## src/rtl/svec_fd_pkg.sv

```systemverilog
// svec_fd_pkg: shared constants and FSM state type for the SVEC fine-delay bring-up slave
package svec_fd_pkg;
    localparam logic [15:0] RSTR_OFF     = 16'h0000;
    localparam logic [15:0] IDR_OFF      = 16'h0004;
    localparam logic [15:0] CH_BASE      = 16'h0100;
    localparam logic [15:0] RSTR_KEY     = 16'hDEAD;
    localparam logic [5:0]  AM_A32_USER  = 6'h09;
    localparam logic [5:0]  AM_A32_SUPER = 6'h0D;
    localparam logic [31:0] WIN_BASE     = 32'h0004_0000;

    typedef enum logic [2:0] {
        S_IDLE,
        S_DECODE,
        S_ACCESS,
        S_DTACK,
        S_WAIT_END
    } state_t;

    function automatic logic am_ok(input logic [5:0] am);
        return am == AM_A32_USER || am == AM_A32_SUPER;
    endfunction
endpackage

```

## src/rtl/fd_slot_regs.sv

```systemverilog
// fd_slot_regs: per-slot keyed reset register, constant ID and four channel registers
module fd_slot_regs
    import svec_fd_pkg::*;
#(
    parameter logic [31:0] g_fd_idr = 32'hF19EDE1A
) (
    input  logic        clk,
    input  logic        rst_n,
    input  logic        we,
    input  logic [15:0] offset,
    input  logic [31:0] wdata,
    output logic [31:0] rdata,
    output logic        fd_rst_n,
    output logic        core_rst_n
);
    logic [1:0]  rstr;
    logic [31:0] ch [4];
    logic        is_ch;

    assign is_ch = offset[15:4] == CH_BASE[15:4] && offset[1:0] == 2'b00;

    always_ff @(posedge clk or negedge rst_n) begin
        if (!rst_n) begin
            rstr <= '0;
            ch   <= '{default: '0};
        end else begin
            if (we && offset == RSTR_OFF && wdata[31:16] == RSTR_KEY)
                rstr <= wdata[1:0];
            for (int i = 0; i < 4; i++)
                ch[i] <= !rstr[1] ? '0 : (we && is_ch && offset[3:2] == 2'(i)) ? wdata : ch[i];
        end
    end

    assign rdata = offset == RSTR_OFF ? {30'h0, rstr} :
                   offset == IDR_OFF  ? g_fd_idr :
                   is_ch              ? ch[offset[3:2]] : '0;

    assign fd_rst_n   = rstr[0];
    assign core_rst_n = rstr[1];
endmodule

```

## src/rtl/svec_top.sv

```systemverilog
// svec_top: VME64x A32/D32 single-cycle slave exposing two FD slot register windows
module svec_top
    import svec_fd_pkg::*;
#(
    parameter int          g_simulation = 0,
    parameter logic [31:0] g_fd_idr     = 32'hF19EDE1A
) (
    input  logic        clk_125m_pllref_p_i,
    input  logic        rst_n_i,
    input  logic        vme_as_n_i,
    input  logic [1:0]  vme_ds_n_i,
    input  logic        vme_write_n_i,
    input  logic [5:0]  vme_am_i,
    input  logic        vme_lword_n_i,
    input  logic [30:0] vme_addr_i,
    input  logic [31:0] vme_data_i,
    output logic [31:0] vme_data_o,
    output logic        vme_data_oe_n_o,
    output logic        vme_data_dir_o,
    output logic        vme_dtack_n_o,
    output logic        vme_dtack_oe_o,
    output logic        fd0_rst_n_o,
    output logic        fd1_rst_n_o,
    output logic        fd0_core_rst_n_o,
    output logic        fd1_core_rst_n_o
);
    logic        clk, rst_n;
    logic        as_m, as_s, wr_m, wr_s;
    logic [1:0]  ds_m, ds_s;
    logic [31:2] addr_q;
    logic [5:0]  am_q;
    logic        lword_q;
    logic [31:0] wdata_q;
    state_t      state, state_n;
    logic        accept, sel, drive_data;
    logic [15:0] offset;
    logic [31:0] rdata0, rdata1;
    logic        we0, we1;
    logic        unused_bits;

    assign clk         = clk_125m_pllref_p_i;
    assign rst_n       = rst_n_i;
    assign unused_bits = ^{vme_addr_i[0], g_simulation != 0};

    assign accept = am_ok(am_q) && !lword_q && ds_s == 2'b00 && addr_q[31:17] == WIN_BASE[31:17];
    assign sel    = addr_q[16];
    assign offset = {addr_q[15:2], 2'b00};
    assign we0    = state == S_ACCESS && !wr_s && !sel;
    assign we1    = state == S_ACCESS && !wr_s && sel;
    assign drive_data = wr_s && (state_n == S_ACCESS || state_n == S_DTACK);

    always_comb begin
        state_n = state;
        case (state)
            S_IDLE:     state_n = (!as_s && ds_s == 2'b00) ? S_DECODE : S_IDLE;
            S_DECODE:   state_n = as_s ? S_IDLE : accept ? S_ACCESS : S_WAIT_END;
            S_ACCESS:   state_n = as_s ? S_IDLE : S_DTACK;
            S_DTACK:    state_n = (ds_s == 2'b11) ? S_WAIT_END : S_DTACK;
            S_WAIT_END: state_n = as_s ? S_IDLE : S_WAIT_END;
            default:    state_n = S_IDLE;
        endcase
    end

    always_ff @(posedge clk or negedge rst_n) begin
        if (!rst_n) begin
            {as_m, as_s, wr_m, wr_s} <= '1;
            ds_m            <= '1;
            ds_s            <= '1;
            addr_q          <= '0;
            am_q            <= '0;
            lword_q         <= 1'b1;
            wdata_q         <= '0;
            state           <= S_IDLE;
            vme_dtack_n_o   <= 1'b1;
            vme_dtack_oe_o  <= 1'b0;
            vme_data_oe_n_o <= 1'b1;
            vme_data_dir_o  <= 1'b0;
            vme_data_o      <= '0;
        end else begin
            {as_s, as_m} <= {as_m, vme_as_n_i};
            {wr_s, wr_m} <= {wr_m, vme_write_n_i};
            ds_m         <= vme_ds_n_i;
            ds_s         <= ds_m;
            if (!as_s) begin
                addr_q  <= vme_addr_i[30:1];
                am_q    <= vme_am_i;
                lword_q <= vme_lword_n_i;
                wdata_q <= vme_data_i;
            end
            state           <= state_n;
            vme_dtack_n_o   <= state_n != S_DTACK;
            // OE stays up through WAIT_END only for cycles that actually acknowledged
            vme_dtack_oe_o  <= state_n == S_DTACK || (state_n == S_WAIT_END && vme_dtack_oe_o);
            vme_data_dir_o  <= drive_data;
            vme_data_oe_n_o <= !drive_data;
            vme_data_o      <= (state_n == S_ACCESS && wr_s) ? (sel ? rdata1 : rdata0) : vme_data_o;
        end
    end

    fd_slot_regs #(.g_fd_idr(g_fd_idr)) u_slot0 (
        .clk        (clk),
        .rst_n      (rst_n),
        .we         (we0),
        .offset     (offset),
        .wdata      (wdata_q),
        .rdata      (rdata0),
        .fd_rst_n   (fd0_rst_n_o),
        .core_rst_n (fd0_core_rst_n_o)
    );

    fd_slot_regs #(.g_fd_idr(g_fd_idr)) u_slot1 (
        .clk        (clk),
        .rst_n      (rst_n),
        .we         (we1),
        .offset     (offset),
        .wdata      (wdata_q),
        .rdata      (rdata1),
        .fd_rst_n   (fd1_rst_n_o),
        .core_rst_n (fd1_core_rst_n_o)
    );
endmodule

```

## config.mk

```make
export PLATFORM = ihp-sg13g2
export DESIGN_NAME = svec_top
export DESIGN_NICKNAME = d
export VERILOG_FILES = /design/src/rtl/svec_fd_pkg.sv /design/src/rtl/fd_slot_regs.sv /design/src/rtl/svec_top.sv
export SDC_FILE = /design/constraint.sdc
export NUM_CORES = 1
export LEC_CHECK = 0
export BUFFER_PORTS_ARGS = -buffer_cell sg13g2_buf_2
export CORE_ASPECT_RATIO = 0.9
export CORE_MARGIN = 17
export CORE_UTILIZATION = 45
export DETAILED_ROUTE_END_ITERATION = 6
export PLACE_DENSITY_LB_ADDON = 0.15
export SLEW_MARGIN = 25
export SYNTH_ARGS = -nofsm -noshare
export SYNTH_HDL_FRONTEND = slang
export SYNTH_SLANG_ARGS = --single-unit
```

## constraint.sdc

```tcl
create_clock -name clk_125m_pllref_p_i -period 1.5 [get_ports clk_125m_pllref_p_i]
set_input_delay 0.075 -clock clk_125m_pllref_p_i [delete_from_list [all_inputs] [get_ports clk_125m_pllref_p_i]]
set_output_delay 0.075 -clock clk_125m_pllref_p_i [all_outputs]
set_load 0.03 [all_outputs]
```

==> out/results.md, run 1 <==
### STA
- period utilisation layout: 0.9893
- final worst clock skew: 0.006189 ns
- Hold Fails Final Rpt: 0
- Final setup violation count: 0
- fin. max-slew vios: 0
- Max Clock Freq: 0.6739 GHz
- tightest slew margin relative to the limit: 0.8766
- unrepaired setup endpoints after global routing: true
- crit path time final: 1.484 ns
- slew of the pin with the lowest slew margin: 0.3093 ns
- number of max-fanout violations in the final report: 0

### Pwr
- reported leakage power: 2258 nW
- total design power: 23.49 mW
- internal power: 19.95 mW
- part of the total power dissipated in the clock network: 0.360
- sequential power share: 0.589
- highest ir drop seen on vdd: 7.524 mV
- switching power share of the total: 0.1505
- share of total power in combinational logic: 0.052
- power per standard cell area: 598.5 nW/µm²
- reported net switching power: 3.535 mW

### Synthesis
- sequential element share of the synthesized area: 0.5682
- flip-flop cell with the highest count after synthesis: dfrbpq_1
- count of synthesis-stage warnings from yosys: 1
- most frequent cell after synthesis: dfrbpq_1
- post-synthesis instance total: 1462
- flop and latch count out of synthesis: 375
- synth top area cells: dfrbpq_1 57%, mux2_1 12%, mux4_1 7.4%
- Post-Synthesis Cell Area: 32330 µm²
- count of different cell masters after synthesis: 26
- Synth top area share: 0.5682
- cell types with the highest counts after synthesis: 375 x dfrbpq_1, 216 x mux2_1, 145 x and2_1, 145 x o21ai_1, 132 x nand3_1
- average footprint of a synthesized cell: 22.12 µm²
- most area-hungry cell type in the Yosys netlist: dfrbpq_1
- synthesized netlist net count: 1538

### Die
- die area: 91260 µm²
- cell row count: 66
- placeable core area: 70410 µm²
- I/O pins: 116
- Vert. Die Dim: 288.3 µm
- starting density of the core: 0.4592
- n_taps: 0
- Die X: 316.6 µm

### Drt
- routed wire length: 62.69 mm
- post-route ant nets: 0
- router iterations before antenna repair: 4
- DRT iter0 DRCs: 525
- routed wirelength normalized by instance count: 33.28 µm
- Post-route DRC: 0
- Vias per Instance: 6.501
- count of vias placed by the detailed router: 12248

### GRT
- Tot GR Track Use: 0.08814
- antenna violations before repair: 0
- vias in the first global route: 13204
- grt total ovfl: 0
- global-route wire length before repair: 95.47 mm
- largest net degree at the start of global routing: 9

### Finish
- Synth-to-Final Area Change: 21.38%
- cell area after layout: 39250 µm²
- Final nets: 1960
- share of post-route cells with drive strength above 1: 0.1762
- final non-filler cell total: 1884
- Antenna Diode Count: 0

### Clocking
- H-tree depth reported by CTS: 3
- CTS tree: done
- total clock buffers created by CTS: 56
- maximum number of buffers from clock root to sink: 3
- TritonCTS sink count: 375
- Clock Root Buffer: buf_16
- clk slew on worst S/H paths: 0.02 ns
- clock latency at the later pin of the worst-skew pair: 0.27 ns

### Worst setup path
- start of the worst register-to-register path: addr_q[7]
- data required time at the worst endpoint: 1.66 ns
- total buffers and inverters traversed by the critical path: 3
- worst-path cell with the longest stage delay: nor4_2
- biggest fanout along the worst timing path: 6
- nature of the critical path endpoint: flip-flop
- data arrival time of the worst path: 1.65 ns
- critical path launch point: addr_q[7]
- startpoint class of the critical path: flip-flop
- type of the worst setup path: reg2reg
- crit-path most repeated cell: nor4_2
- kind of cell adding the most delay to the critical path: simple AND/OR/NAND/NOR gates
- critical path's largest stage delay: 0.24 ns
- critical-path cell list: nor4_2 -> nand4_1 -> buf_2 -> nor4_2 -> buf_8 -> buf_1 -> mux2_2 -> and2_1

### Job
- Max Cap Viol: 0

### Placement
- Port Buf Inserts: 113
- placed inst area: 34690 µm²
- hpwl dp: 46.52 mm
- number of cells after detailed placement: 1733
- weighted congestion reported at the end of routability-driven placement: 0.5080

### Outcome
- outcome: completed

### Worst hold path
- path category of the worst min-delay check: in2async

[timing repair]
item,in CTS,in global routing
setup buffers,7,16
hold buffers,72,0
hold endpoints to repair,72,0
pin swaps,2,16
gates resized for setup,2,76
setup endpoints to repair,139,241
[registers in the layout, indices dropped and copies added (netlist names), 2 cells and up]
register and cells:
u_slot0.ch 128, u_slot1.ch 128, vme_data_o 32, wdata_q 32, addr_q 30, am_q 5
state 3, ds_m 2, ds_s 2, u_slot0.rstr 2, u_slot1.rstr 2
[worst paths after layout]
path	slack, ns	depth (start not counted)	endpoint
hold / removal	0.11	2	addr_q[10]
min in group clk_125m_pllref_p_i	0.19	0	ds_s[0]
setup / recovery	0.02	8	u_slot1.ch[127]
max in group asynchronous	0.84	4	u_slot1.ch[66]
setup reg to reg	0.02	8	u_slot1.ch[127]
hold reg to reg	0.19	0	ds_s[0]
[cells by family (layout without fill, tap and decap cells)]
kind of cell | Yosys count | after routing | synth area share
buffers and inverters | 182 | 604 | 0.05954
AND/OR/NAND/NOR | 434 | 434 | 0.1197
multiplexers | 283 | 283 | 0.1979
flip-flops | 375 | 375 | 0.5682
AO/OA/AOI/OAI | 188 | 188 | 0.05463
[placed cells by master (no fill, tap or decap)]
master / instances
nand2b_1: 4
buf_2: 172
mux2_1: 216
buf_16: 67
mux2_2: 4
nor2b_1: 7
buf_1: 188
and4_2: 1
nor3_2: 1
buf_4: 31
a22oi_1: 19
nand2_1: 105
dfrbpq_1: 372
dfrbpq_2: 3
a221oi_1: 3
inv_1: 30
buf_8: 44
mux4_1: 63
nor2_1: 7
nor4_1: 2
and4_1: 7
a21o_1: 3
o21ai_1: 145
nor3_1: 2
or4_1: 2
dlygate4sd3_1: 72
a21oi_2: 1
nand4_1: 7
and2_1: 145
a21oi_1: 17
and3_1: 4
nand2_2: 1
nand3_1: 132
nor2b_2: 1
nor4_2: 6
[power groups by stage]
stage	Combinational [mW]	Clock [mW]	Sequential [mW]
3_3_place_gp	1.09	0	13.9
3_5_place_dp	1.10	0	13.9
5_1_grt	1.29	8.85	13.8
4_1_cts	1.22	8.50	13.8
2_1_floorplan	0.839	0	13.9
6_report	1.21	8.45	13.8
[cell type report]
cell class,count,area (µm²)
Clock buffer,57,2586
Inverter,29,157.9
Multi-Input combinational cell,905,12080
Clock inverter,1,5.443
Timing Repair Buffer,517,6042
Sequential cell,375,18380
Fill cell,3570,31160
[metrics by stage]
step / TNS (ns) / hold slack, ns / setup WS, ns / util
2_1_floorplan: 0 / 0.1258 / 0.05548 / -
3_3_place_gp: -4.600 / 0.1840 / -0.1953 / 0.4925
3_5_place_dp: -6.217 / 0.1845 / -0.2087 / 0.4927
4_1_cts: 0 / 0.08932 / 0.0008038 / 0.5472
5_1_grt: -3.520 / 0.08703 / -0.09901 / 0.5574
6_report: 0 / 0.1146 / 0.01602 / 0.5574
[layer usage]
metal,GRT usage,vias up,wire (µm)
Metal3,0.1520,107,29220
Metal5,0,-,16
Metal2,0.2045,5750,32850
Metal4,0.0001372,5,613
Metal1,-,6386,-
Note: power is estimated with default switching activity, not from simulation.
==> run 2, diff against run 1 <==
--- a/config.mk
+++ b/config.mk
@@ -11,6 +11,7 @@
 export CORE_UTILIZATION = 45
 export DETAILED_ROUTE_END_ITERATION = 6
 export PLACE_DENSITY_LB_ADDON = 0.15
+export REMOVE_ABC_BUFFERS = 1
 export SLEW_MARGIN = 25
 export SYNTH_ARGS = -nofsm -noshare
 export SYNTH_HDL_FRONTEND = slang
==> out/results.md, run 2 (synthesis gave the netlist of run 1 again) <==
### Outcome
- outcome: completed

### Job
- Max Cap Viol: 0, unchanged

### Clocking
- total clock buffers created by CTS: 56, unchanged
- TritonCTS sink count: 375, unchanged
- clock latency at the later pin of the worst-skew pair: 0.28 ns, about the same
- H-tree depth reported by CTS: 3, unchanged
- Clock Root Buffer: buf_16
- clk slew on worst S/H paths: 0.02 ns, about the same
- CTS tree: done
- maximum number of buffers from clock root to sink: 3, unchanged

### Worst setup path
- endpoint of the most critical register-to-register path: u_slot1.ch[86]
- startpoint class of the critical path: flip-flop
- critical path capture point: u_slot1.ch[86]
- nature of the critical path endpoint: flip-flop
- data required time at the worst endpoint: 1.66 ns, about the same
- type of the worst setup path: reg2reg
- biggest fanout along the worst timing path: 8, +2
- data arrival time of the worst path: 1.65 ns, about the same
- critical path launch point: addr_q[13]
- register-to-register setup slack: 0.01 ns, about the same
- R2R depth: 8, unchanged
- start of the worst register-to-register path: addr_q[13]

### Finish
- Synth-to-Final Area Change: 23.60%
- commonest cells after routing, fill and taps aside: 374 x dfrbpq_1, 216 x mux2_1, 191 x buf_1
- Antenna Diode Count: 0, unchanged
- cell area after layout: 39960 µm², +1.8%
- number of filler cells placed in the layout: 3510, -1.7%
- largest registers ranked by flip-flop count: u_slot0.ch (128), u_slot1.ch (128)
- fin util: 0.5676, +0.01015
- most common cell after layout, fill and taps aside: dfrbpq_1
- share of post-route cells with drive strength above 1: 0.1811, +0.004927
- Final nets: 1975, +0.77%

### STA
- Final setup violation count: 0, unchanged
- Hold Fails Final Rpt: 0, unchanged
- PnR worst setup slack: 0.01056 ns, -0.005454 ns
- crit path time final: 1.489 ns, +0.005454 ns
- period utilisation layout: 0.9930, +0.003636
- number of max-fanout violations in the final report: 0, unchanged
- slew of the pin with the lowest slew margin: 0.3647 ns, +0.05535 ns
- unrepaired setup endpoints after global routing: true
- tightest slew margin relative to the limit: 0.8546, -0.02207
- final worst clock skew: 0.005552 ns, -0.0006375 ns
- fin. max-slew vios: 0, unchanged
- Max Clock Freq: 0.6714 GHz, -0.37%

### Die
- placeable core area: 70410 µm², unchanged
- cell row count: 66, unchanged
- die area: 91260 µm², unchanged
- I/O pins: 116, unchanged
- Die X: 316.6 µm, unchanged
- starting density of the core: 0.4592, unchanged
- n_taps: 0, unchanged
- Vert. Die Dim: 288.3 µm, unchanged

### Drt
- count of vias placed by the detailed router: 12267, +0.16%
- Post-route DRC: 0, unchanged
- DRT iter0 DRCs: 496, -5.5%
- router iterations before antenna repair: 6, +2
- post-route ant nets: 0, unchanged
- routed wirelength normalized by instance count: 33.05 µm, -0.67%
- Vias per Instance: 6.460, -0.64%
- routed wire length: 62.77 mm, +0.12%

### Placement
- placed inst area: 34770 µm², +0.22%
- setup slack at placement: -0.1458 ns, +0.06287 ns
- hpwl dp: 46.14 mm, -0.81%
- weighted congestion reported at the end of routability-driven placement: 0.4657, -8.3%
- Port Buf Inserts: 113, unchanged

### GRT
- Tot GR Track Use: 0.08887, +0.0007321
- largest net degree at the start of global routing: 9, unchanged
- vias in the first global route: 13409, +1.6%
- global-route wire length before repair: 96.47 mm, +1.0%
- antenna violations before repair: 0, unchanged
- grt total ovfl: 0, unchanged

### Pwr
- power per standard cell area: 587.8 nW/µm², -1.8%
- highest ir drop seen on vdd: 10.27 mV, +36%
- total design power: 23.49 mW, about the same
- reported leakage power: 2232 nW, -1.2%

### Worst hold path
- path category of the worst min-delay check: in2async

==> run 2: cell types whose count changed in the layout (fill, tap and decap cells not counted), moves of 3 or more <==
cell,before,now
buf_1,188,191
buf_16,67,82
buf_2,172,164
buf_4,31,34
==> run 2: routing by layer <==
metal   GRT usage  vias up  wire, µm
Metal5          0        -         4
Metal4          0        3       473
Metal1          -     6416         -
Metal2     0.2111     5741     34010
Metal3     0.1494      107     28280
==> run 2: power by group <==
part           internal, mW  switching [mW]
combinational         0.717           0.490
clock                  5.53            2.93
sequential             13.7           0.125
total                  19.9            3.54
==> run 2: layout make-up <==
class	instances	area, µm²	share of cell area
sequential	375	18370	0.4597
timing repair buffer	532	6762	0.1692
inverter	29	157.9	0.003950
multi-input combinational	905	12080	0.3023
clock buffer	57	2586	0.06470
clock inverter	1	5.443	0.0001362
==> run 2: critical path, cell delays in order, from the launching register on <==
cell and delay (ns):
dfrbpq_2 0.18, nor4_2 0.21, nand4_1 0.16, buf_2 0.12, nor4_2 0.19, buf_8 0.16
buf_8 0.10, mux2_1 0.16, and2_1 0.08
==> run 2: how the worst min path moves through the flow <==
stage,to,depth (start not counted)
floorplan,as_m,1
detailed placement,as_s,0
global placement,wr_s,0
CTS,addr_q[20],2
global route,as_s,2
finish,addr_q[20],2
==> run 2: stage by stage <==
stage	TNS, ns	hold slack [ns]	instances
after floorplan	-701.50	0.1258	1309
after global placement	-0.009774	0.1856	1735
after detailed placement	-2.808	0.1842	1736
after CTS	0	0.1469	1880
after global routing	-6.293	0.1504	1899
final	0	0.1762	1899
==> run 2: what timing repair did <==
action / CTS / global route
hold buffers: 72 / 0
cloned: 0 / 0
setup buffers: 14 / 24
resized for setup: 9 / 115
setup endpoints to repair: 137 / 257
pin swaps: 5 / 47
hold endpoints to repair: 72 / 0
==> run 3, diff against run 2 <==
--- a/config.mk
+++ b/config.mk
@@ -10,7 +10,7 @@
 export CORE_MARGIN = 17
 export CORE_UTILIZATION = 45
 export DETAILED_ROUTE_END_ITERATION = 6
-export PLACE_DENSITY_LB_ADDON = 0.15
+export PLACE_DENSITY = 0.68
 export REMOVE_ABC_BUFFERS = 1
 export SLEW_MARGIN = 25
 export SYNTH_ARGS = -nofsm -noshare
==> out/results.md, run 3 (synthesis gave the netlist of run 1 again) <==
### Finish
- most common cell after layout, fill and taps aside: dfrbpq_1
- share of post-route cells with drive strength above 1: 0.1788, -0.002333
- commonest cells after routing, fill and taps aside: 372 x dfrbpq_1, 216 x mux2_1, 202 x buf_1
- Final nets: 1983, +0.41%
- number of filler cells placed in the layout: 3383, -3.6%
- final non-filler cell total: 1907, +0.42%
- Antenna Diode Count: 0, unchanged
- cell area after layout: 40320 µm², +0.89%
- largest registers ranked by flip-flop count: u_slot0.ch (128), u_slot1.ch (128)
- Synth-to-Final Area Change: 24.70%

### Clocking
- CTS tree: done
- TritonCTS sink count: 375, unchanged
- maximum number of buffers from clock root to sink: 3, unchanged
- H-tree depth reported by CTS: 3, unchanged
- clock latency at the later pin of the worst-skew pair: 0.28 ns, about the same
- total clock buffers created by CTS: 56, unchanged
- clk slew on worst S/H paths: 0.02 ns, about the same
- Clock Root Buffer: buf_16

### STA
- tightest slew margin relative to the limit: 0.8496, -0.004979
- PnR worst setup slack: -0.001390 ns, -0.01195 ns
- Hold Fails Final Rpt: 0, unchanged
- fin. max-slew vios: 0, unchanged
- unrepaired setup endpoints after global routing: true
- Final setup violation count: 1, +1
- Max Clock Freq: 0.6661 GHz, -0.80%
- period utilisation layout: 1.001, +0.007968
- final worst clock skew: 0.007994 ns, +0.002443 ns
- crit path time final: 1.501 ns, +0.01195 ns
- slew of the pin with the lowest slew margin: 0.3771 ns, +0.01248 ns
- number of max-fanout violations in the final report: 0, unchanged

### Drt
- Metal2 Routed Length: 34.48 mm, +1.4%
- post-route ant nets: 0, unchanged
- DRT iter0 DRCs: 655, +32%
- Vias per Instance: 6.618, +2.5%
- router iterations before antenna repair: 4, -2
- wire length on Metal4: 1.337 mm, +180%
- count of vias placed by the detailed router: 12621, +2.9%
- routed wirelength normalized by instance count: 33.98 µm, +2.8%
- Metal3 WL post-DR: 28.95 mm, +2.4%
- routed wire length: 64.79 mm, +3.2%
- Post-route DRC: 0, unchanged

### GRT
- vias in the first global route: 13318, -0.68%
- largest net degree at the start of global routing: 9, unchanged
- grt total ovfl: 0, unchanged
- antenna violations before repair: 0, unchanged
- global-route wire length before repair: 97.08 mm, +0.63%
- Tot GR Track Use: 0.08924, +0.0003712

### Pwr
- power per standard cell area: 583.1 nW/µm², -0.80%
- highest ir drop seen on vdd: 11.68 mV, +14%
- reported leakage power: 2242 nW, +0.46%
- total design power: 23.51 mW, about the same

### Die
- I/O pins: 116, unchanged
- placeable core area: 70410 µm², unchanged
- cell row count: 66, unchanged
- n_taps: 0, unchanged
- die area: 91260 µm², unchanged
- starting density of the core: 0.4592, unchanged
- Die X: 316.6 µm, unchanged
- Vert. Die Dim: 288.3 µm, unchanged

### Worst setup path
- data arrival time of the worst path: 1.66 ns, about the same
- nature of the critical path endpoint: flip-flop
- type of the worst setup path: reg2reg
- biggest fanout along the worst timing path: 8, unchanged
- startpoint class of the critical path: flip-flop
- data required time at the worst endpoint: 1.66 ns, about the same

### Placement
- weighted congestion reported at the end of routability-driven placement: 0.4723, +1.4%
- Port Buf Inserts: 113, unchanged
- number of cells after detailed placement: 1741, +0.29%
- hpwl dp: 46.58 mm, +0.95%
- placed inst area: 34820 µm², +0.14%

### Worst hold path
- path category of the worst min-delay check: in2async

### Outcome
- outcome: finished, violations left
- failing checks: setup timing

### Job
- Max Cap Viol: 0, unchanged

-- run 3: cell count changes in the layout (fill, tap and decap cells not counted), sizes merged --
| cell | change |
|---|---|
| buf | +9 |
| dlygate4sd3 | -1 |
-- run 3: worst max-delay path, stage by stage (launching register included) --
cell and delay (ns):
dfrbpq_2 0.18, nor4_2 0.20, and4_2 0.27, buf_2 0.10
nand3_1 0.12, buf_8 0.15, buf_16 0.10, mux2_1 0.14
and2_1 0.10
-- run 3: power by group --
| part | switching [mW] | internal, mW |
|---|---|---|
| Combinational | 0.497 | 0.716 |
| Clock | 2.94 | 5.53 |
| Sequential | 0.128 | 13.7 |
| Total | 3.56 | 19.9 |
-- run 3: path summary, 6_finish.rpt --
kind / from / end / slack (ns) / cells after the start
min: rst_n_i / u_slot1.ch[98] / 0.04 / 1
min reg2reg: as_m / as_s / 0.19 / 0
max reg2reg: addr_q[10] / u_slot0.ch[102] / -0.001 / 8
max: addr_q[10] / u_slot0.ch[102] / -0.001 / 8
min in group clk_125m_pllref_p_i: vme_addr_i[15] / addr_q[16] / 0.04 / 3
max in group asynchronous: rst_n_i / wdata_q[20] / 0.82 / 4
-- run 3: through the flow --
step | worst slack, ns | util | setup TNS, ns | hold WS, ns
2_1_floorplan | -3.132 | - | -701.50 | 0.1258
3_3_place_gp | -0.03618 | 0.4945 | -0.3385 | 0.1846
3_5_place_dp | -0.06951 | 0.4945 | -1.626 | 0.1839
4_1_cts | -0.001982 | 0.5497 | -0.004946 | 0.004953
5_1_grt | -0.09620 | 0.5726 | -7.780 | 0.004870
6_report | -0.001390 | 0.5726 | -0.001390 | 0.03814
-- run 3: what timing repair did --
item | CTS | global route
endpoints found under the hold margin | 71 | 0
setup endpoints to repair | 83 | 240
hold buffers | 71 | 0
pin swaps | 7 | 54
gates resized for setup | 13 | 129
setup buffers | 4 | 33
-- run 3: final cells by class --
class	count	area [µm²]	area share
clock buffer	57	2586	0.06412
clock inverter	1	5.443	0.0001350
inverter	29	157.9	0.003915
multi-input combinational	905	12080	0.2996
sequential	375	18380	0.4557
timing repair buffer	540	7116	0.1765
-- run 3: routing by layer --
metal	track usage	up-vias	part of all wire
Metal5	0	-	0.00046
Metal4	0.0009602	5	0.021
Metal3	0.1486	223	0.45
Metal2	0.2128	5955	0.53
Metal1	-	6438	-
